This design was run with modified .lib files in place of the original ASAP7 PDK's. Gate delays, capacitances and power were changed (see the excerpt below), so these are not the results of the original ASAP7. The PDK's .lef, .gds and wire RC files are unchanged.

[src/rtl/piso_serializer_pkg.sv]
// Shared definitions for the serial bit-stream link: state encodings and the
// default word width used by the transmitter and the 6-bit receiver.
package piso_serializer_pkg;

  localparam int DSD_WORD_W = 6;

  typedef enum logic {
    ST_IDLE  = 1'b0,
    ST_SHIFT = 1'b1
  } st_e;

endpackage

[src/rtl/piso_serializer_bit_down_counter.sv]
// Loadable down-counter that tracks the bits still to be sent after the one on Q.
// It saturates at zero and flags it.
module piso_serializer_bit_down_counter #(
  parameter int CW = 3
) (
  input  logic          clk,
  input  logic          rstn,
  input  logic          load,
  input  logic [CW-1:0] load_val,
  input  logic          dec,
  output logic [CW-1:0] count,
  output logic          zero
);

  always_ff @(posedge clk) begin
    if (!rstn) begin
      count <= '0;
    end else if (load) begin
      count <= load_val;
    end else if (dec && (count != '0)) begin
      count <= count - 1'b1;
    end
  end

  assign zero = (count == '0);

endmodule

[src/rtl/piso_serializer.sv]
// Parallel-in serial-out transmitter: one word per Load/Ready handshake,
// shifted out one bit per clock on Q with Valid and an end-of-word Done strobe.
module piso_serializer
  import piso_serializer_pkg::*;
#(
  parameter int WIDTH     = DSD_WORD_W,
  parameter bit MSB_FIRST = 1'b1
) (
  input  logic             Clock,
  input  logic             Resetn,
  input  logic [WIDTH-1:0] Data,
  input  logic             Load,
  output logic             Ready,
  output logic             Q,
  output logic             Valid,
  output logic             Done,
  output st_e              dbg_state
);

  localparam int CW = $clog2(WIDTH);

  // Handshake: a word is taken at the posedge where Load && Ready. Ready is
  // decoded from registers only, so it never depends on Load combinationally.
  st_e              state_q, state_n;
  logic [WIDTH-1:0] sh_q, sh_n;
  logic             q_n, valid_n, done_n;
  logic [CW-1:0]    count;
  logic             zero;
  logic             accept;
  logic             shift_en;

  assign Ready     = (state_q == ST_IDLE) || zero;
  assign accept    = Load && Ready;
  assign shift_en  = (state_q == ST_SHIFT) && !zero;
  assign dbg_state = state_q;

  piso_serializer_bit_down_counter #(.CW(CW)) u_cnt (
    .clk      (Clock),
    .rstn     (Resetn),
    .load     (accept),
    .load_val (CW'(WIDTH - 1)),
    .dec      (shift_en),
    .count    (count),
    .zero     (zero)
  );

  // sh_q holds only the bits not yet presented, aligned so the next one sits
  // at the outgoing end; the first bit goes straight from Data to Q.
  always_comb begin
    state_n = state_q;
    sh_n    = sh_q;
    q_n     = 1'b0;
    valid_n = 1'b0;
    done_n  = 1'b0;
    if (accept) begin
      state_n = ST_SHIFT;
      valid_n = 1'b1;
      if (MSB_FIRST) begin
        q_n  = Data[WIDTH-1];
        sh_n = Data << 1;
      end else begin
        q_n  = Data[0];
        sh_n = Data >> 1;
      end
    end else if (shift_en) begin
      valid_n = 1'b1;
      done_n  = (count == CW'(1));
      if (MSB_FIRST) begin
        q_n  = sh_q[WIDTH-1];
        sh_n = sh_q << 1;
      end else begin
        q_n  = sh_q[0];
        sh_n = sh_q >> 1;
      end
    end else begin
      state_n = ST_IDLE;
    end
  end

  always_ff @(posedge Clock) begin
    if (!Resetn) begin
      state_q <= ST_IDLE;
      sh_q    <= '0;
      Q       <= 1'b0;
      Valid   <= 1'b0;
      Done    <= 1'b0;
    end else begin
      state_q <= state_n;
      sh_q    <= sh_n;
      Q       <= q_n;
      Valid   <= valid_n;
      Done    <= done_n;
    end
  end

endmodule

[config.mk]
export PLATFORM = asap7
export DESIGN_NAME = piso_serializer
export DESIGN_NICKNAME = d
export VERILOG_FILES = /design/src/rtl/piso_serializer_pkg.sv /design/src/rtl/piso_serializer_bit_down_counter.sv /design/src/rtl/piso_serializer.sv
export SDC_FILE = /design/constraint.sdc
export NUM_CORES = 1
export LEC_CHECK = 0
export BUFFER_PORTS_ARGS = -buffer_cell BUFx3_ASAP7_75t_R
export CAP_MARGIN = 5
export CORE_MARGIN = 1
export CORE_UTILIZATION = 49
export CORNER = TC
export CTS_CLUSTER_SIZE = 25
export DETAILED_ROUTE_END_ITERATION = 10
export PLACE_DENSITY = 0.85
export RECOVER_POWER = 100
export SYNTH_ARGS = -nofsm -noshare
export SYNTH_HDL_FRONTEND = slang
export SYNTH_SLANG_ARGS = --single-unit
export TC_NLDM_LIB_FILES = /design/modified/asap7sc7p5t_AO_RVT_TT_nldm_211120.lib /design/modified/asap7sc7p5t_INVBUF_RVT_TT_nldm_220122.lib /design/modified/asap7sc7p5t_OA_RVT_TT_nldm_211120.lib /design/modified/asap7sc7p5t_SIMPLE_RVT_TT_nldm_211120.lib /design/modified/asap7sc7p5t_SEQ_RVT_TT_nldm_220123.lib
[constraint.sdc]
# times in ps, capacitances in fF
create_clock -name Clock -period 160 [get_ports Clock]
set_clock_uncertainty 5 [all_clocks]
set_input_delay 8 -clock Clock [delete_from_list [all_inputs] [get_ports Clock]]
set_output_delay 8 -clock Clock [all_outputs]
set_load 0.5 [all_outputs]
[asap7_excerpts/config.mk]
# From asap7/config.mk (excerpt)
# A value set with ?= is a default, which the design's own settings replace.
export DONT_USE_CELLS          = *x1p*_ASAP7* *xp*_ASAP7*
export DONT_USE_CELLS          += SDF* ICG*
export IO_PLACER_H             ?= M4
export IO_PLACER_V             ?= M5
export PLACE_DENSITY ?= 0.60
export MIN_ROUTING_LAYER       ?= M2
export MIN_CLK_ROUTING_LAYER   ?= M4
export MAX_ROUTING_LAYER       ?= M7
[asap7_excerpts/tech.lef]
# From asap7/lef/asap7_tech_1x_201209.lef (excerpt)
LAYER M1
  TYPE ROUTING ;
  DIRECTION VERTICAL ;
  PITCH 0.036 ;
  WIDTH 0.018 ;
END M1
LAYER M2
  TYPE ROUTING ;
  DIRECTION HORIZONTAL ;
  WIDTH 0.018 ;
  PITCH 0.045 0.036 ;
END M2
LAYER M3
  TYPE ROUTING ;
  DIRECTION VERTICAL ;
  PITCH 0.036 ;
  WIDTH 0.018 ;
END M3
LAYER M4
  TYPE ROUTING ;
  DIRECTION HORIZONTAL ;
  PITCH 0.048 ;
  WIDTH 0.024 ;
END M4
LAYER M5
  TYPE ROUTING ;
  DIRECTION VERTICAL ;
  PITCH 0.048 ;
  WIDTH 0.024 ;
END M5
LAYER M6
  TYPE ROUTING ;
  DIRECTION HORIZONTAL ;
  PITCH 0.064 ;
  WIDTH 0.032 ;
END M6
LAYER M7
  TYPE ROUTING ;
  DIRECTION VERTICAL ;
  PITCH 0.064 ;
  WIDTH 0.032 ;
  TYPE ROUTING ;
  DIRECTION VERTICAL ;
END M7
# From asap7/lef/asap7sc7p5t_28_R_1x_220121a.lef (excerpt)
SITE asap7sc7p5t
  CLASS CORE ;
  SIZE 0.054 BY 0.270 ;
END asap7sc7p5t
[asap7_excerpts/setRC.tcl]
# From asap7/setRC.tcl (excerpt)
# Resistance in kohm and capacitance in fF, per um of wire. Final timing uses extracted values instead.
set_layer_rc -layer M2 -resistance 4.62311E-02 -capacitance 1.84542E-01
set_layer_rc -layer M3 -resistance 3.63251E-02 -capacitance 1.53955E-01
set_layer_rc -layer M4 -resistance 2.03083E-02 -capacitance 1.89434E-01
set_layer_rc -layer M5 -resistance 1.93005E-02 -capacitance 1.71593E-01
set_layer_rc -layer M6 -resistance 1.18619E-02 -capacitance 1.76146E-01
set_layer_rc -layer M7 -resistance 1.25311E-02 -capacitance 1.47030E-01
set_wire_rc -signal -resistance 3.23151E-02 -capacitance 1.73323E-01
set_wire_rc -clock -resistance 5.13971E-02 -capacitance 1.44549E-01
[asap7_excerpts/modified/cells.lib]
/* modified .lib (not the original values) */
/* Excerpt of the modified library that the flow read. Cells: for some kinds of gate, the type with
   the most total area after synthesis (run 1). It also covers part of the worst setup path after
   layout (run 1). Delay tables are given for some arcs of that path, cut to the rows and columns
   near its slews and loads. The other tables are samples, cut to their first index points. All
   files have the units and conditions of the first. Other cells, attributes and tables are omitted.
   */
/* /design/modified/asap7sc7p5t_AO_RVT_TT_nldm_211120.lib (modified) */
library (asap7sc7p5t_AO_RVT_TT_nldm_211120) {
  delay_model : table_lookup;
  capacitive_load_unit (1,ff);
  leakage_power_unit : "1pW";
  time_unit : "1ps";
  voltage_unit : "1V";
  nom_voltage : 0.7;
  lu_table_template (delay_template_7x7_x1) {
    variable_1 : input_net_transition;
    variable_2 : total_output_net_capacitance;
  }
  power_lut_template (power_template_7x7_x1) {
    variable_1 : input_transition_time;
    variable_2 : total_output_net_capacitance;
  }
  cell (AOI211x1_ASAP7_75t_R) {
    area : 0.17496;
    leakage_power () {
      value : 119.526;
    }
    pin (Y) {
      direction : output;
      function : "(!A1 * !B * !C) + (!A2 * !B * !C)";
      internal_power () {
        related_pin : "C";
        when : "(!A1 * !A2 * !B)";
        rise_power (power_template_7x7_x1) {
          index_1 ("5, 10, 20");
          index_2 ("0.72, 1.44");
          values ( \
            "0.144682, 0.14658", \
            "0.141143, 0.142975", \
            "0.138214, 0.140191" \
          );
        }
      }
    }
    pin (A1) {
      direction : input;
      capacitance : 0.533879;
      rise_capacitance : 0.528685;
      fall_capacitance : 0.533879;
    }
    pin (A2) {
      direction : input;
      capacitance : 0.588288;
      rise_capacitance : 0.578028;
      fall_capacitance : 0.588288;
    }
    pin (B) {
      direction : input;
      capacitance : 0.572437;
      rise_capacitance : 0.563526;
      fall_capacitance : 0.572437;
    }
    pin (C) {
      direction : input;
      capacitance : 0.626723;
      rise_capacitance : 0.626723;
      fall_capacitance : 0.626282;
    }
  }
  cell (AOI21x1_ASAP7_75t_R) {
    area : 0.11664;
    pin (Y) {
      direction : output;
      function : "(!A1 * !B) + (!A2 * !B)";
      timing () {
        related_pin : "A2";
        timing_sense : negative_unate;
        timing_type : combinational;
        cell_rise (delay_template_7x7_x1) {
          index_1 ("5, 10, 20");
          index_2 ("1.44, 2.88");
          values ( \
            "8.8961, 12.7052", \
            "9.85232, 13.6658", \
            "11.6754, 15.5157" \
          );
        }
      }
    }
    pin (A1) {
      direction : input;
      capacitance : 0.723138;
      rise_capacitance : 0.71424;
      fall_capacitance : 0.723138;
    }
    pin (A2) {
      direction : input;
      capacitance : 0.626138;
      rise_capacitance : 0.626138;
      fall_capacitance : 0.625602;
    }
    pin (B) {
      direction : input;
      capacitance : 0.737341;
      rise_capacitance : 0.737341;
      fall_capacitance : 0.73606;
    }
  }
}
/* /design/modified/asap7sc7p5t_INVBUF_RVT_TT_nldm_220122.lib (modified) */
library (asap7sc7p5t_INVBUF_RVT_TT_nldm_211120) {
  lu_table_template (delay_template_7x7_x1) {
    variable_1 : input_net_transition;
    variable_2 : total_output_net_capacitance;
  }
  cell (BUFx2_ASAP7_75t_R) {
    area : 0.0729;
    leakage_power () {
      value : 140.519;
    }
    pin (Y) {
      direction : output;
      function : "A";
      timing () {
        related_pin : "A";
        timing_sense : positive_unate;
        timing_type : combinational;
        cell_fall (delay_template_7x7_x1) {
          index_1 ("5, 10, 20, 40");
          index_2 ("1.44, 2.88");
          values ( \
            "13.4824, 15.7079", \
            "14.7126, 16.954", \
            "17.399, 19.5779", \
            "22.098, 24.3978" \
          );
        }
      }
    }
    pin (A) {
      direction : input;
      capacitance : 0.475508;
      rise_capacitance : 0.475508;
      fall_capacitance : 0.475465;
    }
  }
  cell (INVx1_ASAP7_75t_R) {
    area : 0.04374;
    leakage_power () {
      value : 50.1356;
    }
    pin (Y) {
      direction : output;
      function : "!A";
    }
    pin (A) {
      direction : input;
      capacitance : 0.545537;
      rise_capacitance : 0.545537;
      fall_capacitance : 0.545289;
    }
  }
  cell (INVx4_ASAP7_75t_R) {
    area : 0.08748;
    pin (Y) {
      direction : output;
      function : "!A";
      timing () {
        related_pin : "A";
        timing_sense : negative_unate;
        timing_type : combinational;
        cell_fall (delay_template_7x7_x1) {
          index_1 ("20, 40, 80");
          index_2 ("2.88, 5.76");
          values ( \
            "6.3937, 8.62033", \
            "8.37382, 11.4873", \
            "10.901, 15.2105" \
          );
        }
      }
    }
    pin (A) {
      direction : input;
      capacitance : 2.05608;
      rise_capacitance : 2.05577;
      fall_capacitance : 2.05608;
    }
  }
}
/* /design/modified/asap7sc7p5t_OA_RVT_TT_nldm_211120.lib (modified) */
library (asap7sc7p5t_OA_RVT_TT_nldm_211120) {
  lu_table_template (delay_template_7x7_x1) {
    variable_1 : input_net_transition;
    variable_2 : total_output_net_capacitance;
  }
  power_lut_template (power_template_7x7_x1) {
    variable_1 : input_transition_time;
    variable_2 : total_output_net_capacitance;
  }
  cell (OA211x2_ASAP7_75t_R) {
    area : 0.11664;
    leakage_power () {
      value : 231.331;
    }
    pin (Y) {
      direction : output;
      function : "(A1 * B * C) + (A2 * B * C)";
      timing () {
        related_pin : "A1";
        timing_sense : positive_unate;
        timing_type : combinational;
        cell_rise (delay_template_7x7_x1) {
          index_1 ("5, 10, 20");
          index_2 ("1.44, 2.88, 5.76");
          values ( \
            "22.1418, 25.6656, 31.5489", \
            "23.3277, 26.8559, 32.7322", \
            "25.9327, 29.4482, 35.3071" \
          );
        }
      }
      internal_power () {
        related_pin : "C";
        when : "(!A1 * A2 * B)";
        rise_power (power_template_7x7_x1) {
          index_1 ("5, 10, 20");
          index_2 ("1.44, 2.88");
          values ( \
            "0.100348, 0.103644", \
            "0.099297, 0.102667", \
            "0.0985485, 0.10166" \
          );
        }
      }
    }
    pin (A1) {
      direction : input;
      capacitance : 0.492973;
      rise_capacitance : 0.487954;
      fall_capacitance : 0.492973;
    }
    pin (A2) {
      direction : input;
      capacitance : 0.522077;
      rise_capacitance : 0.521818;
      fall_capacitance : 0.522077;
    }
    pin (B) {
      direction : input;
      capacitance : 0.39775;
      rise_capacitance : 0.39775;
      fall_capacitance : 0.391424;
    }
    pin (C) {
      direction : input;
      capacitance : 0.408499;
      rise_capacitance : 0.408499;
      fall_capacitance : 0.399815;
    }
  }
}
/* /design/modified/asap7sc7p5t_SIMPLE_RVT_TT_nldm_211120.lib (modified) */
library (asap7sc7p5t_SIMPLE_RVT_TT_nldm_211120) {
  lu_table_template (delay_template_7x7_x1) {
    variable_1 : input_net_transition;
    variable_2 : total_output_net_capacitance;
  }
  cell (AND2x2_ASAP7_75t_R) {
    area : 0.08748;
    pin (Y) {
      direction : output;
      function : "(A * B)";
      timing () {
        related_pin : "A";
        timing_sense : positive_unate;
        timing_type : combinational;
        cell_fall (delay_template_7x7_x1) {
          index_1 ("20, 40, 80");
          index_2 ("2.88, 5.76, 11.52");
          values ( \
            "21.6839, 25.6945, 33.101", \
            "26.7989, 30.8489, 38.2704", \
            "34.5399, 38.789, 46.3071" \
          );
        }
      }
    }
    pin (A) {
      direction : input;
      capacitance : 0.372161;
      rise_capacitance : 0.372161;
      fall_capacitance : 0.361979;
    }
    pin (B) {
      direction : input;
      capacitance : 0.405268;
      rise_capacitance : 0.405039;
      fall_capacitance : 0.405268;
    }
  }
  cell (AND3x1_ASAP7_75t_R) {
    area : 0.08748;
    leakage_power () {
      value : 76.5776;
    }
    pin (Y) {
      direction : output;
      function : "(A * B * C)";
    }
    pin (A) {
      direction : input;
      capacitance : 0.454111;
      rise_capacitance : 0.453609;
      fall_capacitance : 0.454111;
    }
    pin (B) {
      direction : input;
      capacitance : 0.425822;
      rise_capacitance : 0.425822;
      fall_capacitance : 0.416648;
    }
    pin (C) {
      direction : input;
      capacitance : 0.425263;
      rise_capacitance : 0.425263;
      fall_capacitance : 0.415243;
    }
  }
  cell (NAND2x1_ASAP7_75t_R) {
    area : 0.08748;
    leakage_power () {
      value : 91.2355;
    }
    pin (Y) {
      direction : output;
      function : "(!A) + (!B)";
      timing () {
        related_pin : "A";
        timing_sense : negative_unate;
        timing_type : combinational;
        cell_rise (delay_template_7x7_x1) {
          index_1 ("5, 10");
          index_2 ("0.72, 1.44");
          values ( \
            "6.22626, 8.00478", \
            "7.2555, 9.0924" \
          );
        }
      }
    }
    pin (A) {
      direction : input;
      capacitance : 0.752539;
      rise_capacitance : 0.752539;
      fall_capacitance : 0.725018;
    }
    pin (B) {
      direction : input;
      capacitance : 0.752652;
      rise_capacitance : 0.751521;
      fall_capacitance : 0.752652;
    }
  }
  cell (NOR2x1_ASAP7_75t_R) {
    area : 0.08748;
    leakage_power () {
      value : 82.8834;
    }
    pin (Y) {
      direction : output;
      function : "(!A * !B)";
      timing () {
        related_pin : "A";
        timing_sense : negative_unate;
        timing_type : combinational;
        cell_rise (delay_template_7x7_x1) {
          index_1 ("5, 10");
          index_2 ("0.72, 1.44");
          values ( \
            "6.7422, 8.78036", \
            "7.83449, 9.88874" \
          );
        }
      }
    }
    pin (A) {
      direction : input;
      capacitance : 0.841142;
      rise_capacitance : 0.809544;
      fall_capacitance : 0.841142;
    }
    pin (B) {
      direction : input;
      capacitance : 0.854431;
      rise_capacitance : 0.854431;
      fall_capacitance : 0.852356;
    }
  }
  cell (OR3x1_ASAP7_75t_R) {
    area : 0.08748;
    leakage_power () {
      value : 114.592;
    }
    pin (Y) {
      direction : output;
      function : "(A) + (B) + (C)";
      timing () {
        related_pin : "A";
        timing_sense : positive_unate;
        timing_type : combinational;
        cell_rise (delay_template_7x7_x1) {
          index_1 ("5, 10");
          index_2 ("0.72, 1.44, 2.88");
          values ( \
            "8.24891, 10.1463, 13.752", \
            "9.28785, 11.1816, 14.7931" \
          );
        }
      }
    }
    pin (A) {
      direction : input;
      capacitance : 0.508698;
      rise_capacitance : 0.508698;
      fall_capacitance : 0.506894;
    }
    pin (B) {
      direction : input;
      capacitance : 0.475633;
      rise_capacitance : 0.465899;
      fall_capacitance : 0.475633;
    }
    pin (C) {
      direction : input;
      capacitance : 0.475879;
      rise_capacitance : 0.465237;
      fall_capacitance : 0.475879;
    }
  }
}
/* /design/modified/asap7sc7p5t_SEQ_RVT_TT_nldm_220123.lib (modified) */
library (asap7sc7p5t_SEQ_RVT_TT_nldm_220123) {
  lu_table_template (delay_template_7x7) {
    variable_1 : input_net_transition;
    variable_2 : total_output_net_capacitance;
  }
  power_lut_template (passive_power_template_7x1) {
    variable_1 : input_transition_time;
  }
  cell (DFFHQNx1_ASAP7_75t_R) {
    area : 0.2916;
    leakage_power () {
      value : 170.005;
    }
    pin (QN) {
      direction : output;
      function : "IQN";
      timing () {
        related_pin : "CLK";
        timing_sense : non_unate;
        timing_type : rising_edge;
        cell_fall (delay_template_7x7) {
          index_1 ("10, 20, 40");
          index_2 ("1.44, 2.88, 5.76");
          values ( \
            "41.8932, 48.5465, 58.4878", \
            "44.5115, 51.1634, 61.1073", \
            "49.0151, 55.6657, 65.6112" \
          );
        }
      }
    }
    pin (CLK) {
      direction : input;
      capacitance : 0.313326;
      rise_capacitance : 0.313148;
      fall_capacitance : 0.313326;
      internal_power () {
        when : "(!D * !QN)";
        fall_power (passive_power_template_7x1) {
          index_1 ("5, 10");
          values ( \
            "0.470546, 0.467732" \
          );
        }
      }
    }
    pin (D) {
      direction : input;
      capacitance : 0.368823;
      rise_capacitance : 0.368823;
      fall_capacitance : 0.366766;
    }
    ff (IQN,IQNN) {
      clocked_on : "CLK";
      next_state : "!D";
    }
  }
}
# results with the modified .lib
## Cells and area after synthesis (run 1), for the excerpt's cell types

Cells by type:

| cell | number | area (sq um) |
|---|---|---|
| DFFHQNx1 | 12 | 3.499 |
| AOI211x1 | 4 | 0.700 |
| OA211x2 | 4 | 0.467 |
| AND3x1 | 4 | 0.350 |
| NAND2x1 | 4 | 0.350 |
| NOR2x1 | 4 | 0.350 |
| INVx1 | 7 | 0.306 |
| BUFx2 | 2 | 0.146 |
| AOI21x1 | 1 | 0.117 |
| INVx4 | 1 | 0.087 |
| OR3x1 | 1 | 0.087 |
| types not in the excerpt (10) | 13 | 1.560 |
| total | 57 | 8.019 |

## Worst setup path after layout (run 1), arc by arc

Extracted parasitics: loads include the wires, and delays are computed at the effective capacitance, not at the whole load.

| start of the path | value |
|---|---|
| kind | register to output |
| launch clock arrival | 27.6 ps |

Arcs:

| cell | pins | edges | wire delay to the input (ps) | slew at the input (ps) | fanout | load capacitance (fF) | cell delay (ps) | arrival at the output (ps) |
|---|---|---|---|---|---|---|---|---|
| DFFHQNx1 | CLK->QN | rise->fall | 0.0 | 12.7 | 3 | 1.92 | 44.8 | 72.3 |
| AND2x2 | A->Y | fall->fall | 0.1 | 23.2 | 4 | 2.95 | 22.5 | 95.0 |
| AOI21x1 | A2->Y | fall->rise | 0.2 | 11.6 | 2 | 2.73 | 13.5 | 108.6 |
| INVx4 | A->Y | rise->fall | 0.3 | 21.8 | 9 | 5.52 | 8.0 | 116.9 |
| BUFx2 | A->Y | fall->fall | 1.3 | 11.2 | 1 | 0.60 | 13.7 | 131.9 |

| end of the path | value |
|---|---|
| arrival | 132.0 ps |
| required time | 147.0 ps |
| setup slack | 15.0 ps |

# results with the modified .lib
==> results.ini, run 1 <==
[worst_setup_path]
start_kind=flip-flop
crit_type=flip-flop to output pin
cp.arrival_ps=132
critPathMaxFanout=9
end_kind=output pin
r2r_cells=5
required_ps=147

[cells_and_area]
stdcell_count=103
fillerInstances=88
multi_input_area_um2=3.689
nNetsFinal=85
drive_above_1_share_pct=42.67
area_growth_syn_to_layout_pct=26.73
antennaDiodeCount=0
design_area_um2=10.16
regArea_um2=3.499

[die]
dieArea_um2=36.54
start_util_pct=53.09
pin_count=14
die_h_um=6.045
die_w_um=6.045
core_um2=15.10
row_count=14

[placed_design]
gp_congestion=0.4971
dp_cells=96
post-place-ws_ps=13.92
place_hpwl_um=96.30
place_area_um2=9.769
io_buffers=13

[drt]
drc_errors=0
routed_wl_um=136
dr_wl_m3_um=62
viasPerCell=5.650
wl_m4_um=12
antenna_left=0
m2Wirelength_um=49
drtIter0Drc=2
detail_route.wl_per_cell_um=1.320
firstDrtPassIters=2
vias=582

[clock_network]
clock_latency_ps=28
ctsLongestPathBuffers=2
cts_setup_buffers=0
cts_tree=built
clk_pin_slew_ps=13
cts_inserted_buffers=3
root_buffer=BUFx2
clock_sinks=12
cts-htree-levels=1

[synth]
synth_common_cells=DFFHQNx1, INVx1
ys_ff_latch=12
synth_area_leaders=DFFHQNx1, AOI211x1, OA211x2, AND3x1, NAND2x1
netlist_area_um2=8.019
syn_avg_cell_area_um2=0.1407
yosysWarnings=1
synth_top_cell_area_share_pct=43.64
synth_most_common_cell=DFFHQNx1
synth_area_leader_cell=DFFHQNx1
synth_cell_types=21
ys.flop_type=DFFHQNx1
yosysSeqAreaShare_pct=43.64
async_flop_share_pct=0
synth_nets=66
synthCells=57

[timing]
worst_pin_slew_ps=33.02
setup_viol_count_final=0
post-route-min-period_ps=145.0
hold_viol=0
finalMaxSlewViolations=0
rsz0062_at_grt=false
max_slew_margin_pct=89.68
max_freq_mhz=6898
layout_setup_ws_ps=15.02
setup_tns_ps=0
timing.final.crit_share_pct=90.61

[run]
drv_cap=0

[power_and_ir_drop]
ir_drop_mv=2.502
powerDensity_nw_per_um2=14620
p_leak_nw=7.400

[hold_path]
hp-class=input port to flip-flop
holdPathStages=4

[global_route]
grt_start_max_net_pins=16
grt_pass1_wl_um=233
grt-ovfl-total=0
grt_pass1_vias=609
track_usage_pct=5.298

[status]
status=complete, no violations

-- path summary, 6_finish.rpt --
check | start | end | slack, ps
max | u_cnt.count[0]$_SDFFE_PN0P_ | Ready | 15
min | Data[4] | sh_q[5]$_SDFFE_PN0P_ | 2
max reg2reg | u_cnt.count[0]$_SDFFE_PN0P_ | sh_q[3]$_SDFFE_PN0P_ | 16
min reg2reg | sh_q[4]$_SDFFE_PN0P_ | sh_q[5]$_SDFFE_PN0P_ | 35
-- kinds of logic (layout without fill, tap and decap cells) --
| logic type | Yosys count | count (layout) | share of synthesized area [%] |
|---|---|---|---|
| and+or+nand+nor | 18 | 18 | 21.82 |
| AOI/OAI and AO/OA | 15 | 15 | 24.91 |
| DFF | 12 | 12 | 43.64 |
| buffers and inverters | 12 | 30 | 9.636 |
-- report_power, final --
part | internal (mW) | switching [mW]
registers | 0.0800 | 0.00397
logic | 0.0103 | 0.0144
clock network | 0.0165 | 0.0234
-- layer usage --
metal	vias up	share of wire, %	global-route usage [%]
M5	0	8.8	4.294
M6	0	0	0
M7	-	0	0
M3	35	46	10.42
M2	300	36	9.072
M4	17	8.8	2.387
M1	230	-	-
-- per-stage QoR --
stage	power, mW	util [%]	hold slack, ps
after floorplan	0.1031	-	17.53
after global placement	0.1100	64.67	21.58
after detailed placement	0.1107	64.67	22.03
after CTS	0.1498	68.34	2.427
after global routing	0.1539	67.28	1.490
final	0.1486	67.28	2.081
-- critical path, cell delays in order (launching register included) --
cell,delay (ps)
DFFHQNx1,45
AND2x2,23
AOI21x1,13
INVx4,8
BUFx2,14
-- cells in the final DEF (no fill, tap or decap) --
master and instances:
NOR2x1 4, OA211x2 4, AOI21x1 1, AO21x1 1, NAND2x1 4, AOI221x1 1, DFFHQNx1 12, OAI21x1 1
AOI211x1 4, OR3x1 1, AND4x1 2, AND3x2 1, AND3x1 4, NOR3x1 1, INVx4 1, OA21x2 3
BUFx5 1, BUFx3 8, AND2x2 1, INVx1 7, BUFx2 13
-- registers in the layout, summed over array words and instances (netlist names) --
register,flops
Done,1
Q,1
Valid,1
dbg_state,1
sh_q,5
u_cnt.count,3
-- final cells by class --
| cell class | instances | share of cell area, % |
|---|---|---|
| inverters | 8 | 3.874 |
| repair buffers | 18 | 14.06 |
| well taps | 28 | 8.034 |
| clock buffers | 4 | 3.300 |
| flip-flops and latches | 12 | 34.43 |
| multi-input cells | 33 | 36.30 |
-- timing repair --
item / 4_1_cts / 5_1_grt
hold buffers: 3 / 0
hold endpoints to repair: 10 / 0
resized for setup: 0 / 0
Power figures use the tool's default switching activity.
==> run 2: changes to the inputs <==
- CORE_UTILIZATION: 49 -> 35
- PLACE_DENSITY: 0.85 -> 0.68
# results with the modified .lib
==> run 2 against run 1 <==
Sequential cell count did not move. Largest power group unchanged. Wire length decreased by 9.6%. Worst setup slack better by 3.6 ps. Combinational power decreased by 2%. Sequential share of layout area shrank 0.20 points. Design area up 0.57%.
==> results.ini, run 2 (same netlist as run 1, synthesis figures left out) <==
[hold_path]
min_from=Data[5]
hp-class=input port to flip-flop

[power_and_ir_drop]
p_leak_nw=7.241  ; -2.1%
switching_share_pct=27.96  ; -0.17 points
comb_power_share_pct=17.5  ; +0.9 points
ir_drop_mv=2.949  ; +18%
p_int_mw=0.1000  ; -6.3%
powerDensity_nw_per_um2=13580  ; -7.1%
p_switching_mw=0.03882  ; -7.1%
seqPwrFrac_pct=60.3  ; +3.8 points
p_clk_share_pct=22.1  ; -4.8 points

[drt]
vias=543  ; -6.7%
drtIter0Drc=23  ; +21
antenna_left=0  ; unchanged
m2Wirelength_um=46  ; -6.1%
drc_errors=0  ; unchanged
routed_wl_um=123  ; -9.6%
wl_m4_um=12  ; unchanged
detail_route.wl_per_cell_um=1.139  ; -14%
viasPerCell=5.028  ; -11%
firstDrtPassIters=3  ; +1
dr_wl_m3_um=56  ; -9.7%

[worst_setup_path]
required_ps=147  ; about the same
worstSetupEndpoint=Ready
start_kind=flip-flop
r2r_cells=5  ; unchanged
cp.arrival_ps=128  ; -4 ps
end_kind=output pin
crit_type=flip-flop to output pin
reg2reg_slack_ps=19  ; +3 ps
critPathMaxFanout=9  ; unchanged
cp-startpoint=u_cnt.count[0]$_SDFFE_PN0P_
r2r-end=sh_q[4]$_SDFFE_PN0P_
r2r-start=u_cnt.count[0]$_SDFFE_PN0P_

[cells_and_area]
multi_input_area_um2=3.689  ; unchanged
layout.cells.most_common=BUFx2
antennaDiodeCount=0  ; unchanged
reg_top3=sh_q x5, u_cnt.count x3
final_util_pct=46.86  ; -20 points
layout_common_cells=BUFx2, DFFHQNx1, BUFx3, INVx1
drive_above_1_share_pct=41.89  ; -0.77 points
top_register=sh_q
nNetsFinal=85  ; unchanged
regArea_um2=3.499  ; unchanged
design_area_um2=10.22  ; +0.57%
fillerInstances=132  ; +50%
largest_register_ffs=5  ; unchanged
area_growth_syn_to_layout_pct=27.45

[timing]
timing.final.crit_share_pct=88.35  ; -2.3 points
setup_viol_count_final=0  ; unchanged
hold_viol=0  ; unchanged
worst_pin_slew_ps=32.08  ; -0.9422 ps
rsz0062_at_grt=false
max_slew_margin_pct=89.98  ; +0.29 points
post-route-min-period_ps=141.4  ; -3.623 ps
finalMaxSlewViolations=0  ; unchanged
whs_ps=3.289  ; +1.209 ps
setup_tns_ps=0  ; unchanged
max_freq_mhz=7074  ; +2.6%

[die]
row_count=17  ; +3
pin_count=14  ; unchanged
dieArea_um2=46.05  ; +26%
die_w_um=6.786  ; +12%
die_h_um=6.786  ; +12%
core_um2=21.81  ; +44%
start_util_pct=36.76  ; -16 points

[placed_design]
io_buffers=13  ; unchanged
place_hpwl_um=95  ; -1.3%
place_area_um2=9.944  ; +1.8%
gp_congestion=0.4719  ; -5.1%

[global_route]
grt_pass1_vias=577  ; -5.3%
track_usage_pct=4.019  ; -1.3 points
grt_pass1_wl_um=222  ; -4.7%
grt-ovfl-total=0  ; unchanged
grt_start_max_net_pins=16  ; unchanged

[clock_network]
ctsLongestPathBuffers=2  ; unchanged
root_buffer=BUFx2
cts-htree-levels=1  ; unchanged
clock_latency_ps=26  ; -2 ps
cts_inserted_buffers=3  ; unchanged
cts_setup_buffers=0  ; unchanged
clk_pin_slew_ps=13  ; about the same
cts_tree=built
clock_sinks=12  ; unchanged

[status]
status=complete, no violations

[run]
drv_cap=0  ; unchanged

run 2: changes by cell type in the layout (fill, tap and decap cells not counted):
cell / change
BUFx5: -1
run 2: per-stage QoR:
stage	setup WS (ps)	total power, mW	std cells
2_1_floorplan	10.12	0.1031	57
3_3_place_gp	16.92	0.1103	102
3_5_place_dp	15.76	0.1106	102
4_1_cts	18.95	0.1409	108
5_1_grt	14.05	0.1447	108
6_report	18.65	0.1388	108
run 2: layer usage:
metal  global-route usage, %  part of all wire [%]  vias to the layer above
M1                         -                     -                      229
M2                     7.606                    37                      285
M3                     7.200                    46                       19
M4                     2.117                   9.8                       10
M5                     3.054                   6.5                        0
M6                         0                     0                        0
M7                         0                     0                        -
run 2: how the worst min path moves through the flow:
stage	to	slack, ps	depth (start not counted)
floorplan	sh_q[1]$_SDFFE_PN0P_	18	2
global placement	Done$_SDFF_PP0_	22	2
detailed placement	sh_q[1]$_SDFFE_PN0P_	22	2
CTS	Q$_SDFF_PN0_	3	3
global route	Q$_SDFF_PN0_	3	3
finish	Q$_SDFF_PN0_	3	3
run 2: critical path: stages, from the launching register on:
cell      delay (ps)
DFFHQNx1          44
AND2x2            22
AOI21x1           13
INVx4              8
BUFx2             14
run 2: final cells by class:
class	count	share of cell area (%)
Clock buffer	3	2.140
Inverter	8	3.852
Multi-Input combinational cell	33	36.09
Sequential cell	12	34.24
Tap cell	34	9.700
Timing Repair Buffer	18	13.98
run 2: power groups by stage:
stage	Sequential, mW	Combinational (mW)	Clock [mW]
after floorplan	0.0850	0.0181	0
after global placement	0.0857	0.0246	0
after detailed placement	0.0858	0.0248	0
after CTS	0.0840	0.0257	0.0312
after global routing	0.0840	0.0264	0.0342
final	0.0838	0.0243	0.0307
run 2: what timing repair did:
item,CTS,global route
gates resized for setup,0,0
setup endpoints to repair,0,0
endpoints found under the hold margin,6,0
hold buffers,3,0
==> run 3: changes to the inputs <==
- PLACE_DENSITY: 0.68 -> 0.67
- SYNTH_HIERARCHICAL: not set -> 1
- SYNTH_MINIMUM_KEEP_SIZE: not set -> 0
# results with the modified .lib
==> run 3 against run 2 <==
Utilization grew 4.7 points. First-iteration DRC count is 61% lower. Die area grew 8.8%. Design area increased by 23%. Critical path depth rose by 1. Fmax down 7.9%. Register-to-register slack worse by 13 ps. Power is 18% higher. Clock power grew 32%.
==> results.ini, run 3 <==
[clock_network]
cts-htree-levels=1  ; unchanged
clock_sinks=12  ; unchanged
clock_latency_ps=28  ; about the same
root_buffer=BUFx2
clk_pin_slew_ps=14  ; about the same
cts_resized=0  ; unchanged
ctsLongestPathBuffers=2  ; unchanged
cts_hold_buf=14  ; +11
cts_inserted_buffers=3  ; unchanged
cts_tree=built
cts_setup_buffers=0  ; unchanged

[die]
die_w_um=7.077  ; +4.3%
dieArea_um2=50.08  ; +8.8%
core_um2=24.41  ; +12%
row_count=18  ; +1
die_h_um=7.077  ; +4.3%
start_util_pct=36.98  ; +0.21 points
pin_count=14  ; unchanged

[synth]
ys_ff_latch=12  ; unchanged
synth_cell_types=24  ; +14%
synth_area_leader_cell=DFFHQNx1
yosysSeqAreaShare_pct=38.77  ; -4.9 points
netlist_area_um2=9.025  ; +13%
synth_most_common_cell=DFFHQNx1
yosysWarnings=33  ; +32
synth_top_cell_area_share_pct=38.77  ; -4.9 points
async_flop_share_pct=0  ; unchanged
syn_avg_cell_area_um2=0.1367  ; -2.8%
synth_common_cells=DFFHQNx1, INVx1, NAND2x1
synth_area_leaders=DFFHQNx1, AOI221x1, OA22x2, NAND2x1, OA21x2
ys.flop_type=DFFHQNx1
synthCells=66  ; +16%

[timing]
post-route-min-period_ps=153.5  ; +12.14 ps
setup_viol_count_final=0  ; unchanged
rsz0062_at_grt=false
hold_viol=0  ; unchanged
max_freq_mhz=6515  ; -7.9%
timing.final.crit_share_pct=95.93  ; +7.6 points
layout_setup_ws_ps=6.504  ; -12.14 ps
finalMaxSlewViolations=0  ; unchanged
worst_pin_slew_ps=28.15  ; -3.927 ps
max_slew_margin_pct=91.20  ; +1.2 points
setup_tns_ps=0  ; unchanged

[cells_and_area]
largest_register_ffs=5  ; unchanged
stdcell_count=136  ; +26%
reg_top3=sh_q x5, u_cnt/count x3
layout.cells.most_common=BUFx2
antennaDiodeCount=0  ; unchanged
area_growth_syn_to_layout_pct=39.42
drive_above_1_share_pct=57.00  ; +15 points
top_register=sh_q
design_area_um2=12.58  ; +23%
fillerInstances=130  ; -1.5%
layout_common_cells=BUFx2, DFFHQNx1, BUFx3, INVx1, NAND2x1
nNetsFinal=110  ; +29%

[placed_design]
dp_cells=118  ; +16%
place_area_um2=11.34  ; +14%
gp_congestion=0.4667  ; -1.1%
io_buffers=13  ; unchanged
post-place-ws_ps=7.106  ; -8.656 ps
place_hpwl_um=108.9  ; +15%

[global_route]
grt-ovfl-total=0  ; unchanged
grt_pass1_wl_um=263  ; +18%
grt_pass1_vias=672  ; +16%
track_usage_pct=4.161  ; +0.14 points
grt_start_max_net_pins=15  ; -1

[drt]
antenna_left=0  ; unchanged
m2Wirelength_um=57  ; +24%
firstDrtPassIters=2  ; -1
wl_m4_um=8  ; -33%
drc_errors=0  ; unchanged
vias=670  ; +23%
routed_wl_um=142  ; +15%
dr_wl_m3_um=69  ; +23%
highest_layer=M5
drtIter0Drc=9  ; -61%
detail_route.wl_per_cell_um=1.044  ; -8.3%
viasPerCell=4.926  ; -2.0%

[worst_setup_path]
r2r_cells=5  ; unchanged
r2r-end=u_cnt/count[1]$_SDFFE_PN0P_
r2r-start=u_cnt/count[0]$_SDFFE_PN0P_
required_ps=179  ; +32 ps
critPathMaxFanout=7  ; -2
end_kind=flip-flop
crit_type=flip-flop to flip-flop
cp.arrival_ps=172  ; +44 ps
reg2reg_slack_ps=7  ; -13 ps
start_kind=flip-flop

[hold_path]
hold_end=u_cnt/count[2]$_SDFFE_PN0P_
min_from=Resetn
hp-class=input port to flip-flop
holdPathStages=4  ; +1

[power_and_ir_drop]
ir_drop_mv=5.827  ; +98%
p_total_mw=0.1644  ; +18%
p_leak_nw=10.35  ; +43%
powerDensity_nw_per_um2=13070  ; -3.8%

[run]
drv_cap=0  ; unchanged

[status]
status=complete, no violations

==> run 3: cell count changes in the layout (fill, tap and decap cells not counted), sizes merged, moves of 2 or more <==
cell / before / now
BUF: 21 / 38
NAND2: 4 / 6
OA22: 0 / 4
OA21: 3 / 5
AOI221: 1 / 4
INV: 8 / 11
AOI211: 4 / 0
AND3: 5 / 2
TIEHI: 0 / 2
==> run 3: how the worst max path moves through the flow <==
stage,slack [ps],cells after the start,endpoint,startpoint
after floorplan,-18,8,u_cnt/count[1]$_SDFFE_PN0P_,u_cnt/count[0]$_SDFFE_PN0P_
after global placement,8,6,u_cnt/count[1]$_SDFFE_PN0P_,u_cnt/count[1]$_SDFFE_PN0P_
after detailed placement,7,6,u_cnt/count[1]$_SDFFE_PN0P_,u_cnt/count[1]$_SDFFE_PN0P_
after CTS,6,5,u_cnt/count[1]$_SDFFE_PN0P_,u_cnt/count[0]$_SDFFE_PN0P_
after global routing,3,5,u_cnt/count[1]$_SDFFE_PN0P_,u_cnt/count[0]$_SDFFE_PN0P_
final,7,5,u_cnt/count[1]$_SDFFE_PN0P_,u_cnt/count[0]$_SDFFE_PN0P_
==> run 3: report_power, final <==
part	total, mW	leakage [nW]	switching [mW]	internal [mW]
logic	0.0401	7.98	0.0226	0.0175
registers	0.0839	2.00	0.00347	0.0805
clock network	0.0404	0.369	0.0239	0.0166
==> run 3: layout make-up <==
class | instances | area (um2) | share of cell area, %
Tap cell | 36 | 1.050 | 8.343
Tie cell | 3 | 0.1312 | 1.043
Sequential cell | 12 | 3.499 | 27.81
Multi-Input combinational cell | 36 | 4.359 | 34.65
Inverter | 11 | 0.5540 | 4.403
Clock buffer | 4 | 0.3353 | 2.665
Timing Repair Buffer | 34 | 2.654 | 21.09
==> run 3: cell families after synthesis <==
| kind of cell | share of synthesized area (%) |
|---|---|
| AO/OA/AOI/OAI | 29.24 |
| buffers and inverters | 12.60 |
| flip-flops | 38.77 |
| other | 0.9693 |
| AND/OR/NAND/NOR | 18.42 |
==> run 3: metrics by stage <==
step	utilization, %	hold slack [ps]
2_1_floorplan	-	1.067
3_3_place_gp	46.48	17.21
3_5_place_dp	46.48	17.51
4_1_cts	52.03	0.9981
5_1_grt	51.55	1.071
6_report	51.55	0.4731
==> run 3: per-layer routing <==
metal | track usage (%) | vias up
M7 | 0 | -
M2 | 8.126 | 347
M1 | - | 286
M6 | 0 | 0
M3 | 8.360 | 27
M4 | 1.336 | 10
M5 | 2.560 | 0
==> run 3: worst max-delay path, stage by stage (launching register included) <==
cell      delay (ps)
DFFHQNx1          43
AND3x1            25
NOR2x2            15
AND3x1            16
AO221x1           18
OA211x2           27
